`config.mk`:
```
export PLATFORM = asap7
export DESIGN_NAME = alu_multicycle
export DESIGN_NICKNAME = d
export VERILOG_FILES = /design/src/rtl/alu_multicycle.sv
export SDC_FILE = /design/constraint.sdc
export NUM_CORES = 1
export LEC_CHECK = 0
export BUFFER_PORTS_ARGS = -buffer_cell BUFx2_ASAP7_75t_R
export CORE_ASPECT_RATIO = 0.8
export CORE_MARGIN = 3
export CORE_UTILIZATION = 48
export CORNER = TC
export CTS_CLUSTER_DIAMETER = 5
export DETAILED_ROUTE_END_ITERATION = 10
export PLACE_DENSITY = 0.71
export SETUP_SLACK_MARGIN = 20.0
export SYNTH_ARGS = -nofsm -noshare
export SYNTH_HDL_FRONTEND = slang
export SYNTH_SLANG_ARGS = --single-unit
export TNS_END_PERCENT = 50
```
`constraint.sdc`:
```
# times in ps, capacitances in fF
create_clock -name clk -period 1337 [get_ports clk]
set_input_delay 401.1 -clock clk [delete_from_list [all_inputs] [get_ports clk]]
set_output_delay 401.1 -clock clk [all_outputs]
set_load 1 [all_outputs]
```
`src/rtl/alu_multicycle.sv`:
```
// Multi-cycle ALU: processes WIDTH-bit operands SLICE bits per clock through one narrow adder,
// with an internal architectural carry flag for ADC/SBB chains.
module alu_multicycle #(
  parameter int unsigned WIDTH = 32,
  parameter int unsigned SLICE = 8
) (
  input  logic             clk,
  input  logic             rst,
  input  logic             start,
  input  logic [2:0]       op,
  input  logic [WIDTH-1:0] a,
  input  logic [WIDTH-1:0] b,
  input  logic             clc,
  output logic             ready,
  output logic             done,
  output logic [WIDTH-1:0] y,
  output logic             c_flag,
  output logic             z_flag,
  output logic             v_flag
);

  localparam int unsigned NSLICE = WIDTH / SLICE;
  localparam int unsigned CNT_W  = (NSLICE > 1) ? $clog2(NSLICE) : 1;

  typedef enum logic [1:0] {StIdle, StRun, StDone} state_e;

  state_e             state_q, state_d;
  logic [WIDTH-1:0]   a_q, b_q, res_q, y_q;
  logic [2:0]         op_q;
  logic               carry_q;
  logic [CNT_W-1:0]   cnt_q;
  logic               c_q, z_q, v_q;

  logic               arith, last, cout, cout_1;
  logic [SLICE:0]     sum;
  logic [SLICE-1:0]   logic_sl, slice_res;
  logic [WIDTH-1:0]   res_next;

  assign arith = ~op_q[2];
  assign last  = (cnt_q == CNT_W'(NSLICE - 1));

  // Operands shift right each cycle, so the active slice is always the low SLICE bits.
  always_comb begin
    sum = {1'b0, a_q[SLICE-1:0]} + {1'b0, b_q[SLICE-1:0]} + {{SLICE{1'b0}}, carry_q};
    logic_sl = '0;
    unique case (op_q[1:0])
      2'b00:   logic_sl = a_q[SLICE-1:0] & b_q[SLICE-1:0];
      2'b01:   logic_sl = a_q[SLICE-1:0] | b_q[SLICE-1:0];
      2'b10:   logic_sl = a_q[SLICE-1:0] ^ b_q[SLICE-1:0];
      default: logic_sl = b_q[SLICE-1:0];
    endcase
    slice_res = arith ? sum[SLICE-1:0] : logic_sl;
    cout      = sum[SLICE];
    // Carry into the slice MSB recovered from the sum bit.
    cout_1    = a_q[SLICE-1] ^ b_q[SLICE-1] ^ sum[SLICE-1];
    res_next  = (res_q >> SLICE) | (WIDTH'(slice_res) << (WIDTH - SLICE));
  end

  always_comb begin
    state_d = state_q;
    unique case (state_q)
      StIdle:  if (start) state_d = StRun;
      StRun:   if (last) state_d = StDone;
      StDone:  state_d = StIdle;
      default: state_d = StIdle;
    endcase
  end

  always_ff @(posedge clk or posedge rst) begin
    if (rst) state_q <= StIdle;
    else     state_q <= state_d;
  end

  always_ff @(posedge clk or posedge rst) begin
    if (rst) begin
      a_q     <= '0;
      b_q     <= '0;
      res_q   <= '0;
      y_q     <= '0;
      op_q    <= '0;
      carry_q <= 1'b0;
      cnt_q   <= '0;
      c_q     <= 1'b0;
      z_q     <= 1'b0;
      v_q     <= 1'b0;
    end else if (state_q == StIdle) begin
      if (clc) c_q <= 1'b0;
      if (start) begin
        a_q     <= a;
        b_q     <= (~op[2] & op[1]) ? ~b : b;
        op_q    <= op;
        // clc on the accept edge takes effect before ADC/SBB read the flag.
        carry_q <= op[0] ? (c_q & ~clc) : op[1];
        cnt_q   <= '0;
      end
    end else if (state_q == StRun) begin
      a_q     <= a_q >> SLICE;
      b_q     <= b_q >> SLICE;
      res_q   <= res_next;
      carry_q <= cout;
      cnt_q   <= cnt_q + CNT_W'(1);
      if (last) begin
        y_q <= res_next;
        z_q <= (res_next == '0);
        v_q <= arith & (cout ^ cout_1);
        if (arith) c_q <= cout;
      end
    end
  end

  assign ready  = (state_q == StIdle);
  assign done   = (state_q == StDone);
  assign y      = y_q;
  assign c_flag = c_q;
  assign z_flag = z_q;
  assign v_flag = v_q;

endmodule
```
==> flow_summary.ini, run 1 <==
[timing]
slew_viol_final = 0
relSlewSlack_pct = 12.03
setup_viol = 0
post-route-min-period_ps = 701.5
fin_ws_ps = 635.5
whs_ps = 55.53
clock_skew_ps = 5.513
grt_setup_unrepaired = no
clock.fmax_ghz = 1.426
tns_ps = 0
hold_viol = 0
fin_crit_sh_pct = 52.47
tightest_slew_ps = 281.5

[clocking]
cts_made_buffers = 17
clock_latency_ps = 85
h-tree-depth = 4
path_clk_slew_ps = 14
cts_resized = 0
clock-root-buffer = BUFx4
cts_tree = done
postCtsSetupBuffers = 0
clockBufferDepth = 2
cts_sinks = 131
hold_buffers = 0

[floorplanning]
io_pins = 108
start_util_pct = 49.19
dieArea_sq_um = 433.3
coreArea_sq_um = 213.5
die_x_microns = 22.54
num_rows = 48
fp.dieH_microns = 19.23

[min_path]
min_path_cells = 1
min_from = b_q[22]
whs_endpoint = b_q[22]
hp-class = reg -> reg

[critical_path]
r2r_end = z_flag
rr_worst_depth = 7
r2r_slack_ps = 860
critPathTopFamily = flip-flops
reg2reg_from = state_q[1]
cpMaxStageDelayCell = DFFASRHQNx1
crit_chain = INVx1 -> AND2x2 -> BUFx2
cp.buffers_inverters = 2
max_stage_delay_ps = 128
crit_type = reg -> out
worst_ep_required_time_ps = 936
arrival_ps = 300
end_kind = primary output
crit_path_start_kind = flip-flop
crit_fanout = 22

[logic_synthesis]
synth_comb_area_leader = compound AO/OA/AOI/OAI gates
synth-compound-area-share_pct = 26.65
avgSynthCellArea_sq_um = 0.1551
ys_ff_latch = 131
synth.distinct_cells = 39
synthSimpleGateAreaFrac_pct = 11.93
synth-xor-area-share_pct = 5.818
syn_area_sq_um = 105.0
yosysWarnings = 1
ys_seq_area_share_pct = 47.29
synth_ff_type = DFFASRHQNx1
async_flop_share_pct = 100.0
syn-instance-count = 677
synthAdderAreaFrac_pct = 1.083

[final_layout]
final_cell_mix = DFFASRHQNx1, TIEHIx1, BUFx2
drive_gt1_share_pct = 31.28
areaGrowthSynthToFinish_pct = 16.58
fin_nets = 956
diodes = 0
design_area_sq_um = 122.4
fillCellCount = 1101

[global_routing]
grt_max_degree = 88
grt_overflow = 0
grt_pass1_wl_microns = 3502
grt_pass1_vias = 6318
grt_util_all_layers_pct = 6.376

[place]
port_buffers = 107
place_congestion = 0.5445
place_area_sq_um = 117.4
dp_hpwl_microns = 1648
place_ws_ps = 641.6

[route]
wl_microns = 2278
final_antenna_net_count = 0
dr.pass1.iters = 4
num_vias = 7066
drt-initial-drc-count = 235
routedWlPerCell_microns = 2.299
drcViolationCount = 0
via_per_inst = 7.130

[power]
leakage_nw = 75.71
power.density_mw_per_mm2 = 6102
finalPower_w = 0.0007469
peakVddDrop_mv = 2.519

[run]
max_cap_violations = 0

[run_status]
outcome = finished clean
[how the worst max path moves through the flow]
| stage | startpoint | endpoint | slack, ps | cells after the start |
|---|---|---|---|---|
| 5_1_grt | state_q[1] | done | 621 | 3 |
| 4_1_cts | state_q[1] | done | 633 | 3 |
| 3_3_place_gp | start | a_q[19] | 644 | 4 |
| 3_5_place_dp | start | a_q[19] | 642 | 4 |
| 2_1_floorplan | rst | a_q[0] | 583 | 1 |
| 6_report | state_q[1] | done | 636 | 3 |
[through the flow]
| step | utilization (%) | cells |
|---|---|---|
| 5_1_grt | 57.35 | 991 |
| 3_3_place_gp | 54.98 | 959 |
| 6_report | 57.35 | 991 |
| 2_1_floorplan | - | 807 |
| 4_1_cts | 57.35 | 991 |
| 3_5_place_dp | 54.98 | 959 |
[layer usage]
| metal | vias up | global-route usage [%] | part of all wire (%) | routed length (microns) |
|---|---|---|---|---|
| M6 | 0 | 0 | 0 | 0 |
| M1 | 2619 | - | - | - |
| M4 | 88 | 4.084 | 14 | 326 |
| M7 | - | 0 | 0 | 0 |
| M3 | 435 | 11.37 | 46 | 1047 |
| M5 | 0 | 2.195 | 4.7 | 107 |
| M2 | 3924 | 13.84 | 35 | 796 |
[cell type report]
cell class | count | area [sq um] | area share [%]
multi-input cells | 419 | 47.75 | 39.01
inverters | 69 | 3.091 | 2.525
clock inverters | 10 | 0.8894 | 0.7265
tie cells | 131 | 5.730 | 4.681
clock buffers | 22 | 4.170 | 3.406
well taps | 96 | 2.799 | 2.287
flip-flops and latches | 131 | 49.66 | 40.57
repair buffers | 113 | 8.325 | 6.801
[kinds of logic after synthesis]
group | Yosys count
compound gates | 234
simple gates | 140
flops | 131
buf+inv | 126
xor+xnor | 38
fa+ha+maj | 7
other cells | 1
[power by group]
part	switching (W)	total [W]	internal (W)
Sequential	0.0000667	0.000265	0.000198
Combinational	0.000191	0.000366	0.000175
Clock	0.0000495	0.000117	0.0000671
[state kept, by name, summed over array words and instances, names as in the netlist]
name,flops
y,32
v_flag,1
b_q,32
carry_q,1
z_flag,1
cnt_q,2
op_q,3
state_q,2
a_q,32
res_q,24
c_flag,1
[cell usage after synthesis, drive strengths merged, types with 22 or more instances]
master	count	share of area, %
OA211	29	3.2
AND3	22	1.8
AOI21	51	5.7
XNOR2	37	5.7
AO21	23	1.9
OA21	34	3.3
DFFASRHQN	131	47
INV	69	2.9
BUF	57	4.3
NAND2	56	4.7
OAI21	34	3.8
AO221	29	4.0
Note: power is estimated with default switching activity, not from simulation.
==> run 2: changes to the inputs <==
==> constraint.sdc (replaced) <==
# times in ps, capacitances in fF
create_clock -name clk -period 725 [get_ports clk]
set_input_delay 217.5 -clock clk [delete_from_list [all_inputs] [get_ports clk]]
set_output_delay 217.5 -clock clk [all_outputs]
set_load 1 [all_outputs]
==> flow_summary.ini, run 2 (synthesis gave the netlist of run 1 again) <==
[run_status]
outcome = finished clean

[floorplanning]
start_util_pct = 49.19
dieArea_sq_um = 433.3
io_pins = 108
num_rows = 48
fp.dieH_microns = 19.23
die_x_microns = 22.54
coreArea_sq_um = 213.5

[timing]
clock.fmax_ghz = 1.925
slew_viol_final = 0
hold_viol = 0
post-route-min-period_ps = 519.6
fin_crit_sh_pct = 71.66
tns_ps = 0
grt_setup_unrepaired = no
setup_viol = 0
clock_skew_ps = 5.621
relSlewSlack_pct = 7.970
tightest_slew_ps = 294.5

[power]
swShare_pct = 41.86
p_int_w = 0.0008022
leakage_nw = 76.05
peakVddDrop_mv = 4.286
p_seq_share_pct = 35.4
pwr-share-clk_pct = 15.8
switching_power_w = 0.0005775
power.density_mw_per_mm2 = 11200
power_frac_comb_pct = 48.8

[clocking]
h-tree-depth = 4
clockBufferDepth = 2
path_clk_slew_ps = 17
hold_buffers = 0
cts_made_buffers = 17
cts_resized = 0
clock-root-buffer = BUFx4
cts_sinks = 131
clock_latency_ps = 85
cts_tree = done
postCtsSetupBuffers = 0

[global_routing]
grt_overflow = 0
grt_max_degree = 132
grt_pass1_wl_microns = 3439
grt_pass1_vias = 6375
grt_util_all_layers_pct = 6.197

[final_layout]
fillCellCount = 1139
drive_gt1_share_pct = 31.36
final_cell_mix = DFFASRHQNx1, TIEHIx1, BUFx2
final_util_pct = 57.74
fin_nets = 957
diodes = 0
areaGrowthSynthToFinish_pct = 17.37

[route]
drcViolationCount = 0
via_per_inst = 7.243
m4WireLength_microns = 318
final_antenna_net_count = 0
routedWlPerCell_microns = 2.266
dr.pass1.iters = 4
wl_m3_microns = 1025
wl_m2_microns = 800
drt-initial-drc-count = 311
wl_microns = 2248
num_vias = 7185

[critical_path]
end_kind = primary output
worst_ep_required_time_ps = 507
crit_path_start_kind = flip-flop
arrival_ps = 302
crit_fanout = 22
crit_type = reg -> out
r2r_slack_ps = 259

[run]
max_cap_violations = 0

[place]
port_buffers = 107
place_congestion = 0.5439
dp_hpwl_microns = 1614

[min_path]
hp-class = reg -> reg
-- run 2: cell types whose count changed in the layout (fill, tap and decap cells not counted), sizes merged --
cell / before / now
BUF: 135 / 132
CKINVDC: 0 / 3
INV: 79 / 80
-- run 2: cell type report --
| cell class | instances | area [sq um] | area share, % |
|---|---|---|---|
| well taps | 96 | 2.799 | 2.271 |
| tie cells | 131 | 5.730 | 4.649 |
| repair buffers | 114 | 8.529 | 6.921 |
| clock buffers | 18 | 3.572 | 2.898 |
| flip-flops and latches | 131 | 49.66 | 40.29 |
| inverters | 69 | 3.091 | 2.508 |
| multi-input cells | 419 | 47.75 | 38.74 |
| clock inverters | 14 | 2.114 | 1.715 |
-- run 2: critical path, cell delays in order (launching register included) --
cell	delay [ps]
DFFASRHQNx1	130
INVx1	34
AND2x2	32
BUFx2	20
-- run 2: final timing paths --
path | from | endpoint | cells past startpoint
max in group asynchronous | rst | y[18] | 3
max | state_q[1] | done | 3
min reg2reg | b_q[19] | b_q[19] | 1
min in group asynchronous | rst | b_q[24] | 3
max reg2reg | a_q[0] | z_flag | 12
min | b_q[19] | b_q[19] | 1
-- run 2: power groups by stage --
stage	clock, W	sequential [W]	combinational [W]
3_3_place_gp	0	0.000491	0.000671
3_5_place_dp	0	0.000492	0.000676
6_report	0.000218	0.000489	0.000674
5_1_grt	0.000227	0.000496	0.000713
2_1_floorplan	0	0.000436	0.000654
4_1_cts	0.000219	0.000487	0.000677
-- run 2: routing by layer --
metal / up-vias / track usage (%) / part of all wire [%]
M1: 2622 / - / -
M2: 4014 / 13.58 / 36
M3: 469 / 11.13 / 46
M4: 78 / 3.790 / 14
M5: 2 / 2.067 / 4.6
M6: 0 / 0 / 0
M7: - / 0 / 0
-- run 2: per-stage QoR --
| stage | power, W | hold WS, ps | cell area, sq um | std cells | worst slack (ps) |
|---|---|---|---|---|---|
| floorplan | 0.001089 | 54.03 | 110.7 | 807 | 154.5 |
| global placement | 0.001162 | 55.60 | 117.6 | 960 | 213.0 |
| detailed placement | 0.001169 | 56.16 | 117.6 | 960 | 213.7 |
| CTS | 0.001384 | 55.71 | 123.2 | 992 | 204.2 |
| global route | 0.001437 | 57.02 | 123.2 | 992 | 189.8 |
| finish | 0.001380 | 55.45 | 123.2 | 992 | 205.4 |
==> run 3: changes to the inputs <==
--- a/config.mk
+++ b/config.mk
@@ -12,7 +12,7 @@
 export CORNER = TC
 export CTS_CLUSTER_DIAMETER = 5
 export DETAILED_ROUTE_END_ITERATION = 10
-export PLACE_DENSITY = 0.71
+export PLACE_DENSITY = 0.73
 export SETUP_SLACK_MARGIN = 20.0
 export SYNTH_ARGS = -nofsm -noshare
 export SYNTH_HDL_FRONTEND = slang
==> constraint.sdc (replaced) <==
# times in ps, capacitances in fF
create_clock -name clk -period 420 [get_ports clk]
set_input_delay 126 -clock clk [delete_from_list [all_inputs] [get_ports clk]]
set_output_delay 126 -clock clk [all_outputs]
set_load 1 [all_outputs]
==> flow_summary.ini, run 3 (synthesis gave the netlist of run 1 again) <==
[run_status]
outcome = finished clean

[critical_path]
crit_chain = INVx2 -> FAx1 -> INVx1 -> FAx1 -> INVx1 -> FAx1 -> BUFx3 -> XOR2x2 -> AND3x1 -> AO21x1 -> OA21x2 -> AND5x1 -> AO22x2
crit_path_frequent_cell = FAx1
crit_path_start_kind = flip-flop
crit_fanout = 3
end_kind = flip-flop
r2r_slack_ps = 18
crit_type = reg -> reg
max_stage_delay_ps = 63
cpMaxStageDelayCell = DFFASRHQNx1
rr_worst_depth = 13
arrival_ps = 465
worst_ep_required_time_ps = 483

[place]
place_congestion = 0.5414
place_ws_ps = 8.789
dp_hpwl_microns = 1714
place_area_sq_um = 119.5
port_buffers = 107
dp.cells = 977

[route]
drt-initial-drc-count = 269
dr.pass1.iters = 4
via_per_inst = 7.149
routedWlPerCell_microns = 2.262
drcViolationCount = 0
final_antenna_net_count = 0
num_vias = 7299
wl_microns = 2309

[timing]
clock_skew_ps = 5.300
grt_setup_unrepaired = yes
slew_viol_final = 0
relSlewSlack_pct = 49.05
post-route-min-period_ps = 401.9
clock.fmax_ghz = 2.488
tightest_slew_ps = 163.0
fin_crit_sh_pct = 95.70
hold_viol = 0
fin_ws_ps = 18.07
setup_viol = 0

[final_layout]
fin_nets = 986
design_area_sq_um = 125.8
final_util_pct = 58.93
final_cell_mix = DFFASRHQNx1, TIEHIx1, BUFx2
diodes = 0
areaGrowthSynthToFinish_pct = 19.79
fillCellCount = 1157
drive_gt1_share_pct = 33.73
finalNonFillerCells = 1021

[power]
peakVddDrop_mv = 8.561
power.density_mw_per_mm2 = 19560
finalPower_w = 0.002461
leakage_nw = 80.13

[clocking]
cts_made_buffers = 17
cts_sinks = 131
hold_buffers = 0
clock_latency_ps = 83
h-tree-depth = 4
cts_tree = done
clockBufferDepth = 2
path_clk_slew_ps = 16
clock-root-buffer = BUFx4

[min_path]
min_path_cells = 1
hp-class = reg -> reg

[floorplanning]
fp.dieH_microns = 19.23
start_util_pct = 49.19
num_rows = 48
dieArea_sq_um = 433.3
io_pins = 108
die_x_microns = 22.54
coreArea_sq_um = 213.5

[run]
max_cap_violations = 0

[global_routing]
grt_util_m4_pct = 3.559
grt_util_all_layers_pct = 6.471
grt_overflow = 0
grt_max_degree = 67
grt.m3_usage_pct = 11.78
m2_usage_pct = 13.98
grt_pass1_wl_microns = 3579
grt_pass1_vias = 6525
top_usage_layer = M2
[run 3: critical path: cells and delay by family (launching register included)]
family / cells / cell delay (ps)
compound gates: 3 / 63
buf+inv: 4 / 82
xor+xnor: 1 / 22
simple gates: 2 / 63
fa+ha+maj: 3 / 89
flops: 1 / 63
[run 3: per-layer routing]
layer | share of wire (%) | wire length [microns]
M7 | 0 | 0
M6 | 0 | 0
M5 | 5.9 | 137
M4 | 14 | 316
M3 | 46 | 1059
M2 | 34 | 796
[run 3: layout make-up]
cell class	instances	area (sq um)	area share, %
clock inverters	13	1.443	1.148
multi-input cells	419	47.75	37.96
clock buffers	19	3.747	2.979
well taps	96	2.799	2.226
tie cells	131	5.730	4.555
flip-flops and latches	131	49.66	39.48
repair buffers	143	11.53	9.169
inverters	69	3.120	2.481
[run 3: report_power, final]
group	total (W)	internal [W]	switching, W
clock	0.000370	0.000201	0.000169
sequential	0.000805	0.000630	0.000175
combinational	0.00129	0.000620	0.000667
total	0.00246	0.00145	0.00101
[run 3: timing repair]
action,CTS,global route
endpoints found under the setup margin,2,6
setup buffers,7,5
pin swaps,7,7
gates resized for setup,2,0
hold endpoints to repair,0,0
[run 3: worst paths after layout]
path,start,end
max,b_q[0],z_flag
min reg2reg,b_q[10],b_q[10]
max in group asynchronous,rst,res_q[31]
max reg2reg,b_q[0],z_flag
min,b_q[10],b_q[10]
min in group asynchronous,rst,y[0]
[run 3: stage by stage]
step	hold slack (ps)	setup TNS, ps
after floorplan	54.03	-6.124
after global placement	55.83	0
after detailed placement	56.23	0
after CTS	55.83	0
after global routing	55.72	0
final	55.66	0
